$ cat config.mk
export PLATFORM = asap7
export DESIGN_NAME = piso_tx
export DESIGN_NICKNAME = d
export VERILOG_FILES = /design/src/rtl/piso_tx_pkg.sv /design/src/rtl/bit_timer.sv /design/src/rtl/piso_tx.sv
export SDC_FILE = /design/constraint.sdc
export NUM_CORES = 1
export LEC_CHECK = 0
export BUFFER_PORTS_ARGS = -buffer_cell BUFx2_ASAP7_75t_R
export CORE_ASPECT_RATIO = 1.2
export CORE_MARGIN = 1.2
export CORE_UTILIZATION = 27
export CORNER = TC
export DETAILED_ROUTE_END_ITERATION = 6
export SKIP_LAST_GASP = 1
export SLEW_MARGIN = 25
export SYNTH_ARGS = -nofsm -noshare
export SYNTH_HDL_FRONTEND = slang
export SYNTH_HIERARCHICAL = 1
export SYNTH_MINIMUM_KEEP_SIZE = 0
export SYNTH_SLANG_ARGS = --single-unit
$ cat constraint.sdc
# times in ps, capacitances in fF
create_clock -name clk -period 275 [get_ports clk]
set_input_delay 55 -clock clk [delete_from_list [all_inputs] [get_ports clk]]
set_output_delay 55 -clock clk [all_outputs]
set_load 5 [all_outputs]
$ cat src/rtl/piso_tx_pkg.sv
// Shared definitions for the serial link: FSM state encoding and line levels.
// The receiver imports the same line constants so both ends agree on framing.
package piso_tx_pkg;

   typedef enum logic [1:0] {
      IDLE  = 2'd0,
      START = 2'd1,
      DATA  = 2'd2,
      STOP  = 2'd3
   } state_t;

   localparam logic LINE_IDLE = 1'b1;
   localparam logic START_BIT = 1'b0;
   localparam logic STOP_BIT  = 1'b1;

endpackage

$ cat src/rtl/bit_timer.sv
// Bit-period timer: counts 0..CLKS_PER_BIT-1 and pulses tick on the last cycle.
// clear holds the count at zero so the first bit period starts aligned.
module bit_timer #(
   parameter int CLKS_PER_BIT = 4
) (
   input  logic clk,
   input  logic rst,
   input  logic clear,
   output logic tick
);

   localparam int CW = (CLKS_PER_BIT > 1) ? $clog2(CLKS_PER_BIT) : 1;
   localparam logic [CW-1:0] LAST = CW'(CLKS_PER_BIT - 1);

   logic [CW-1:0] cnt;

   assign tick = (cnt == LAST);

   always_ff @(posedge clk) begin
      if (rst || clear) begin
         cnt <= '0;
      end else if (tick) begin
         cnt <= '0;
      end else begin
         cnt <= cnt + CW'(1);
      end
   end

endmodule

$ cat src/rtl/piso_tx.sv
// Parallel-in serial-out frame transmitter: start bit, WIDTH data bits LSB-first,
// stop bit, each held CLKS_PER_BIT cycles. All outputs come straight from flops.
//
// state | meaning
// IDLE  | line high, ready for a word
// START | driving the start bit
// DATA  | driving shift_reg[0], one bit per tick
// STOP  | driving the stop bit
module piso_tx
   import piso_tx_pkg::*;
#(
   parameter int WIDTH        = 4,
   parameter int CLKS_PER_BIT = 4
) (
   input  logic             clk,
   input  logic             rst,
   input  logic             in_valid,
   input  logic [WIDTH-1:0] in_data,
   output logic             in_ready,
   output logic             tx,
   output logic             busy
);

   localparam int IW = (WIDTH > 1) ? $clog2(WIDTH) : 1;
   localparam logic [IW-1:0] LAST_IDX = IW'(WIDTH - 1);

   state_t           state, state_nxt;
   logic [WIDTH-1:0] shift_reg, shifted;
   logic [IW-1:0]    idx;
   logic             tx_nxt, load, shift_en, tick, timer_clear;

   assign shifted     = shift_reg >> 1;
   assign timer_clear = (state == IDLE);

   bit_timer #(.CLKS_PER_BIT(CLKS_PER_BIT)) u_timer (
      .clk   (clk),
      .rst   (rst),
      .clear (timer_clear),
      .tick  (tick)
   );

   always_ff @(posedge clk) begin
      if (rst) begin
         state     <= IDLE;
         tx        <= LINE_IDLE;
         in_ready  <= 1'b1;
         busy      <= 1'b0;
         shift_reg <= '0;
         idx       <= '0;
      end else begin
         state    <= state_nxt;
         tx       <= tx_nxt;
         in_ready <= (state_nxt == IDLE);
         busy     <= (state_nxt != IDLE);
         if (load) begin
            shift_reg <= in_data;
            idx       <= '0;
         end else if (shift_en) begin
            shift_reg <= shifted;
            idx       <= (idx == LAST_IDX) ? '0 : idx + IW'(1);
         end
      end
   end

   // tx is registered, so the level for the next cycle is chosen here.
   always_comb begin
      state_nxt = state;
      tx_nxt    = tx;
      load      = 1'b0;
      shift_en  = 1'b0;
      unique case (state)
         IDLE: begin
            tx_nxt = LINE_IDLE;
            if (in_valid && in_ready) begin
               load      = 1'b1;
               state_nxt = START;
               tx_nxt    = START_BIT;
            end
         end
         START: begin
            if (tick) begin
               state_nxt = DATA;
               tx_nxt    = shift_reg[0];
            end
         end
         DATA: begin
            if (tick) begin
               shift_en = 1'b1;
               if (idx == LAST_IDX) begin
                  state_nxt = STOP;
                  tx_nxt    = STOP_BIT;
               end else begin
                  tx_nxt = shifted[0];
               end
            end
         end
         STOP: begin
            if (tick) begin
               state_nxt = IDLE;
               tx_nxt    = LINE_IDLE;
            end
         end
         default: state_nxt = IDLE;
      endcase
   end

endmodule
==> results.txt, run 1 <==
----------------------------------------------------
[Clock tree]
  Clock tree from TritonCTS ... built
  Post-CTS Repair Setup Buffers ... 0
  CTS Buffer Depth ... 2
  Clock buffer count from CTS ... 3
  CTS sink cnt ... 13
  Number of cells upsized or downsized after cts ... 0
  CTS hold repair buffers ... 0
  H-tree levels ... 1
  CTS clock-pin slew for the worst setup and hold paths ... around 23 ps
  Master cell of the clock root buffer ... BUFx2_ASAP7_75t_R
  Clock latency of the later-clocked register in the worst-skew pair ... just over 40 ps

[Critical path]
  FF-to-FF setup slack ... about 44 ps
  CP max stage cell ... DFFHQNx1_ASAP7_75t_R
  FF-to-FF Start ... state[1]$_SDFF_PP0_
  Termination of the worst setup path ... shift_reg[3]$_SDFFE_PP0P_
  Worst setup SP type ... register
  Max incr delay on CP ... approximately 74 ps
  Critical Path Start ... state[1]$_SDFF_PP0_
  Ordered list of cells on the worst path ... NAND2x2 > INVx4 > AND3x1 > NOR2x2 > AO32x1
  Critical path type ... reg2reg
  Number of stages on the worst setup path ... 5
  Kind of cell with the highest combined delay on the critical path ... simple AND/OR/NAND/NOR gates
  Maximum fanout encountered on the critical timing path ... 8
  CP endpoint kind ... register
  Endpoint arrival time on the critical path ... around 270 ps
  CP Data Required Time ... about 310 ps
  Worst Path Buf+Inv ... 1
  Reg2reg end ... shift_reg[3]$_SDFFE_PP0P_
  Reg2reg path depth ... 5

[Drt]
  Total detailed-routing wirelength ... between 100 and 150 um
  Detailed-routed wire length on M3 ... around 60 um
  Number of iterations in the first detailed-routing pass ... 2
  Drt first-iter violations ... 28
  Detail-routed net length per standard cell ... around 1.1 um
  Antenna violation net count after detailed routing ... 0
  Highest metal layer with signal wires ... M5
  Vias per std cell ... roughly 4.7
  Wl on M2 ... between 50 and 60 um
  WL M4 ... 8 um
  Drt drc ... 0
  Vias after detailed routing ... about 570

[Synthesis]
  Most instantiated flip-flop cell in the synthesis netlist ... DFFHQNx1_ASAP7_75t_R
  Most common cell in the synthesized netlist ... DFFHQNx1_ASAP7_75t_R
  Proportion of register bits with asynchronous set or reset after synthesis ... 0%
  Leading post-synthesis cells by instance count ... DFFHQNx1_ASAP7_75t_R, INVx1_ASAP7_75t_R, AO21x1_ASAP7_75t_R, NOR2x1_ASAP7_75t_R, AND3x1_ASAP7_75t_R
  Proportion of netlist area held by the largest area contributor ... 43.3%
  Netlist cell types ... 24
  Fraction of the yosys area taken by sequential cells ... between 40 and 50%
  Post-synth top area cell ... DFFHQNx1_ASAP7_75t_R
  Register bit count reported by yosys ... 13
  Mapped Cells ... 66
  Post-synth design cell area ... around 9 um2
  Largest cells by area after synthesis ... DFFHQNx1_ASAP7_75t_R, AO21x1_ASAP7_75t_R, NOR2x1_ASAP7_75t_R, INVx1_ASAP7_75t_R, AND3x1_ASAP7_75t_R
  Net count after synthesis ... 73
  Warnings, synthesis ... 33
  Mean post-synth cell area ... about 0.13 um2

[Pwr]
  Internal power ... roughly 0.085 mW
  Total power of the final layout ... approximately 0.12 mW
  Power per unit of standard cell area ... about 11000 nW/um2
  Portion of total power attributed to sequential cells ... 54.6%
  Switching portion of total power ... between 20 and 30%
  Gate power share ... between 10% and 20%
  Leakage ... between 8 and 9 nW
  Clock network fraction of total power ... between 20 and 30%
  Switching pwr ... around 0.032 mW
  IR Drop Worst-Case VDD ... ~0.0047 V

[Global routing]
  Global-route usage over all layers ... under 10%
  Vias in the first global route ... a little under 600
  GR Overflow Total ... 0
  Maximum number of pins on one net before global-route repair ... 10
  Wire length of the first global-routing pass ... 234 um

[STA]
  Clock skew after layout ... between 2 and 3 ps
  Worst Setup Slack, final ... approximately 44 ps
  Final Max Slew Viols ... 0
  Post-layout minimum cycle time ... between 200 and 250 ps
  Period utilization ... between 80% and 90%
  Highest attainable clock frequency ... 4320 MHz
  Setup violations, final ... 0
  Worst slew margin relative to its limit ... about 77%
  Worst Max-Slew Pin Slew ... about 73 ps
  Final hold violation count ... 0
  Unrepaired setup endpoints after global routing ... no
  TNS Setup ... 0 ps

[Floorplanning]
  Core area ... around 30 um2
  DIE AREA ... between 60 and 70 um2
  Number of rows in the core area ... 22
  Initial cell density of the core ... between 20% and 30%
  Vert. Die Dim ... 8.64 um
  X dimension of the die ... 7.60 um
  Number of primary I/O pins ... 10

[Finish]
  Post-layout net count ... between 80 and 90
  Final core occ ... a little over a third
  Share of cells above drive strength 1 ... between 30% and 40%
  Filler-free cell count of the finished design ... 121
  Count of inserted antenna diode cells ... 0
  Fill cell total of the finished layout ... 165
  Area overhead of the layout relative to synthesis ... 23.0%
  Largest register FFs ... 4

[Hold path]
  Min-delay worst type ... in2reg

[Placement]
  GPL Wtd Cong ... 0.451
  Dpl ws ... approximately 48 ps
  HPWL reported at the end of detailed placement ... 112 um
  Count of input and output buffers ... 9
  Number of placed cells counting well taps ... between 100 and 150

[Status]
  Status ... complete, no violations

[Run]
  Max-cap viol count ... 0

----------------------------------------------------
stage by stage:
step / hold slack (ps) / cell area, um2
5_1_grt: 32.5 / 10.8
3_3_place_gp: 56.5 / 10.5
6_report: 36.5 / 10.8
4_1_cts: 35.6 / 10.8
2_1_floorplan: 51.2 / 8.76
3_5_place_dp: 55.1 / 10.5
layout by cell type (no fill, tap or decap), types with 2 or more instances in the layout:
cell	instances
INVx1_ASAP7_75t_R	11
AO21x1_ASAP7_75t_R	7
BUFx2_ASAP7_75t_R	13
AND3x1_ASAP7_75t_R	5
AO32x1_ASAP7_75t_R	2
AO221x2_ASAP7_75t_R	2
AND2x2_ASAP7_75t_R	2
DFFHQNx1_ASAP7_75t_R	13
NOR2x1_ASAP7_75t_R	6
AOI21x1_ASAP7_75t_R	3
logic make-up (layout without fill, tap and decap cells):
family                    after synthesis  after routing  share of synthesized area (%)
and+or+nand+nor                        20             20                           22.5
DFF                                    13             13                           43.3
xor gates and xnor gates                2              2                           3.83
AOI/OAI and AO/OA                      17             17                           21.5
buffers and inverters                  14             25                           8.99
power by group through the flow:
stage | clock [mW] | sequential, mW | combinational (mW)
2_1_floorplan | 0 | 0.0656 | 0.0185
3_3_place_gp | 0 | 0.0660 | 0.0213
3_5_place_dp | 0 | 0.0660 | 0.0213
4_1_cts | 0.0329 | 0.0637 | 0.0214
5_1_grt | 0.0354 | 0.0639 | 0.0223
6_report | 0.0319 | 0.0637 | 0.0212
routing by layer:
metal	vias up	GRT usage (%)
M7	-	0
M6	0	0
M5	0	2.88
M4	6	1.13
M3	19	4.99
M2	306	5.64
M1	240	-
final cells by class:
| class | count | area, um2 | area share, % |
|---|---|---|---|
| Clock buffer | 4 | 0.292 | 2.71 |
| Inverter | 12 | 0.569 | 5.28 |
| Multi-Input combinational cell | 39 | 4.18 | 38.8 |
| Sequential cell | 13 | 3.79 | 35.2 |
| Tap cell | 44 | 1.28 | 11.9 |
| Timing Repair Buffer | 9 | 0.656 | 6.09 |
worst min-delay path by stage:
stage                                         start                   endpoint  slack (ps)  depth (start not counted)
after global placement    shift_reg[0]$_SDFFE_PP0P_  shift_reg[0]$_SDFFE_PP0P_          56                          1
final                                    in_data[3]  shift_reg[3]$_SDFFE_PP0P_          36                          2
after global routing                     in_data[3]  shift_reg[3]$_SDFFE_PP0P_          32                          2
after detailed placement  shift_reg[0]$_SDFFE_PP0P_  shift_reg[0]$_SDFFE_PP0P_          55                          1
after floorplan           shift_reg[0]$_SDFFE_PP0P_  shift_reg[0]$_SDFFE_PP0P_          51                          1
after CTS                                in_data[3]  shift_reg[3]$_SDFFE_PP0P_          36                          2
Note: power is estimated with default switching activity, not from simulation.
==> run 2: changes to the inputs <==
clock period = 190 ps   (was 275 ps; I/O delays follow)
==> run 2 against run 1 <==
  * The flow now finishes with violations (setup timing)
  * Critical endpoint is now shift_reg[1]$_SDFFE_PP0P_
  * Critical path type unchanged
  * Critical path depth grew 1
  * Sequential power up 44%
  * Largest power group unchanged
  * Sequential cell count is the same
  * Setup slack worse by 51 ps
  * Combinational power up 88%
  * Count of clock-buffer cells in the layout unchanged
  * Cell count increased by 11%
  * Utilization increased by 5.0 points
  * Sequential share of layout area shrank 4.4 points
  * Largest cell class unchanged
  * Clock skew shrank 0.27 ps
==> results.txt, run 2 (synthesized netlist as in run 1, its figures left out) <==
----------------------------------------------------
[Critical path]
  Maximum fanout encountered on the critical timing path ... 8
  Critical path type ... reg2reg
  FF-to-FF setup slack ... -8 ps
  CP endpoint kind ... register
  CP Data Required Time ... roughly 220 ps
  Ordered list of cells on the worst path ... BUFx3 > NAND2x2 > INVx4 > AND3x4 > AO221x2 > AOI21x1
  CP max stage cell ... DFFHQNx1_ASAP7_75t_R
  Worst setup SP type ... register
  Endpoint arrival time on the critical path ... between 200 and 250 ps
  Max incr delay on CP ... roughly 56 ps

[STA]
  Worst hold-check slack ... between 15 and 20 ps
  Post-layout minimum cycle time ... 198 ps
  Setup violations, final ... 3
  Clock skew after layout ... approximately 2.5 ps
  Highest attainable clock frequency ... 5050 MHz
  Worst slew margin relative to its limit ... ~87%
  Unrepaired setup endpoints after global routing ... yes
  Final Max Slew Viols ... 0
  Worst Max-Slew Pin Slew ... around 43 ps
  Period utilization ... 104%
  Final hold violation count ... 0
  Worst Setup Slack, final ... -7.87 ps

[Drt]
  Wl on M2 ... between 60 and 70 um
  Number of iterations in the first detailed-routing pass ... 2
  Detail-routed net length per standard cell ... between 1 and 1.5 um
  Vias per std cell ... approximately 4.5
  Detailed-routed wire length on M3 ... about 79 um
  Drt first-iter violations ... 13
  Total detailed-routing wirelength ... around 160 um
  Vias after detailed routing ... roughly 610
  Antenna violation net count after detailed routing ... 0
  WL M4 ... around 11 um
  Drt drc ... 0

[Finish]
  Area overhead of the layout relative to synthesis ... 40.4%
  Count of inserted antenna diode cells ... 0
  Fill cell total of the finished layout ... about 160
  Top library cells by usage in the layout, fill and taps aside ... DFFHQNx1_ASAP7_75t_R, BUFx3_ASAP7_75t_R, BUFx2_ASAP7_75t_R
  Sequential cell area in the final layout ... around 3.8 um2
  Largest register FFs ... 4
  Area of the multi-input gates ... about 4.5 um2
  Post-layout net count ... 98
  Share of cells above drive strength 1 ... between 40% and 50%

[Floorplanning]
  Vert. Die Dim ... between 8 and 9 um
  Number of rows in the core area ... 22
  DIE AREA ... approximately 66 um2
  X dimension of the die ... around 7.6 um
  Initial cell density of the core ... approximately 29%
  Core area ... between 30 and 40 um2
  Number of primary I/O pins ... 10

[Clock tree]
  Clock tree from TritonCTS ... built
  Master cell of the clock root buffer ... BUFx2_ASAP7_75t_R
  Clock latency of the later-clocked register in the worst-skew pair ... 41 ps
  CTS Buffer Depth ... 2
  CTS hold repair buffers ... 0
  CTS sink cnt ... 13
  CTS clock-pin slew for the worst setup and hold paths ... ~24 ps
  H-tree levels ... 1
  Clock buffer count from CTS ... 3

[Global routing]
  Wire length of the first global-routing pass ... between 200 and 300 um
  Global-route usage over all layers ... between 2 and 3%
  Vias in the first global route ... 602
  Maximum number of pins on one net before global-route repair ... 10
  GR Overflow Total ... 0

[Run]
  Max-cap viol count ... 0

[Pwr]
  Power per unit of standard cell area ... approximately 15000 nW/um2
  IR Drop Worst-Case VDD ... ~0.0069 V
  Total power of the final layout ... ~0.18 mW
  Leakage ... between 10 and 15 nW

[Status]
  Status ... finished, violations left
  Failing checks ... setup timing

[Placement]
  GPL Wtd Cong ... about 0.45
  Count of input and output buffers ... 9
  HPWL reported at the end of detailed placement ... roughly 120 um

[Hold path]
  Min-delay worst type ... in2reg

----------------------------------------------------
-- run 2: per-layer routing --
metal / track usage (%) / part of all wire, %
M2: 6.03 / 39
M3: 5.83 / 51
M4: 2.01 / 7.1
M5: 0.814 / 1.9
M6: 0 / 0
M7: 0 / 0
-- run 2: power breakdown --
part           internal [mW]  switching, mW  leakage, nW
sequential            0.0879        0.00370         2.90
clock                 0.0214         0.0261        0.273
combinational         0.0203         0.0196         7.82
total                  0.130         0.0494         11.0
-- run 2: final timing paths --
path,cells past startpoint,end,from
min reg2reg,1,shift_reg[0]$_SDFFE_PP0P_,shift_reg[0]$_SDFFE_PP0P_
min,2,shift_reg[3]$_SDFFE_PP0P_,in_data[3]
max reg2reg,6,shift_reg[1]$_SDFFE_PP0P_,state[1]$_SDFF_PP0_
max,6,shift_reg[1]$_SDFFE_PP0P_,state[1]$_SDFF_PP0_
-- run 2: worst max-delay path, delay by kind of cell (launching register included) --
kind	cells	cell delay [ps]
compound gates	2	51
buf+inv	2	33
flops	1	56
simple gates	2	45
-- run 2: cell type report --
| type | instances | area share [%] |
|---|---|---|
| multi-input combinational | 39 | 36.4 |
| sequential | 13 | 30.8 |
| timing repair buffer | 22 | 15.2 |
| tap | 44 | 10.4 |
| inverter | 12 | 4.86 |
| clock buffer | 4 | 2.37 |
-- run 2: through the flow --
step	area [um2]	TNS, ps	setup slack, ps	std cells	util (%)
final	12.3	-19.9	-7.87	134	40.4
after global routing	12.3	-54.9	-15.5	134	40.4
after detailed placement	11.2	-143	-19.8	125	36.7
after global placement	11.2	-140	-21.1	125	36.7
after CTS	12.1	-24.9	-9.61	132	39.7
after floorplan	8.78	-91.6	-20.5	66	-
-- run 2: repair_timing --
action / CTS / global route
endpoints found under the setup margin: 11 / 9
pin swaps: 1 / 5
setup buffers: 3 / 2
gates resized for setup: 7 / 2
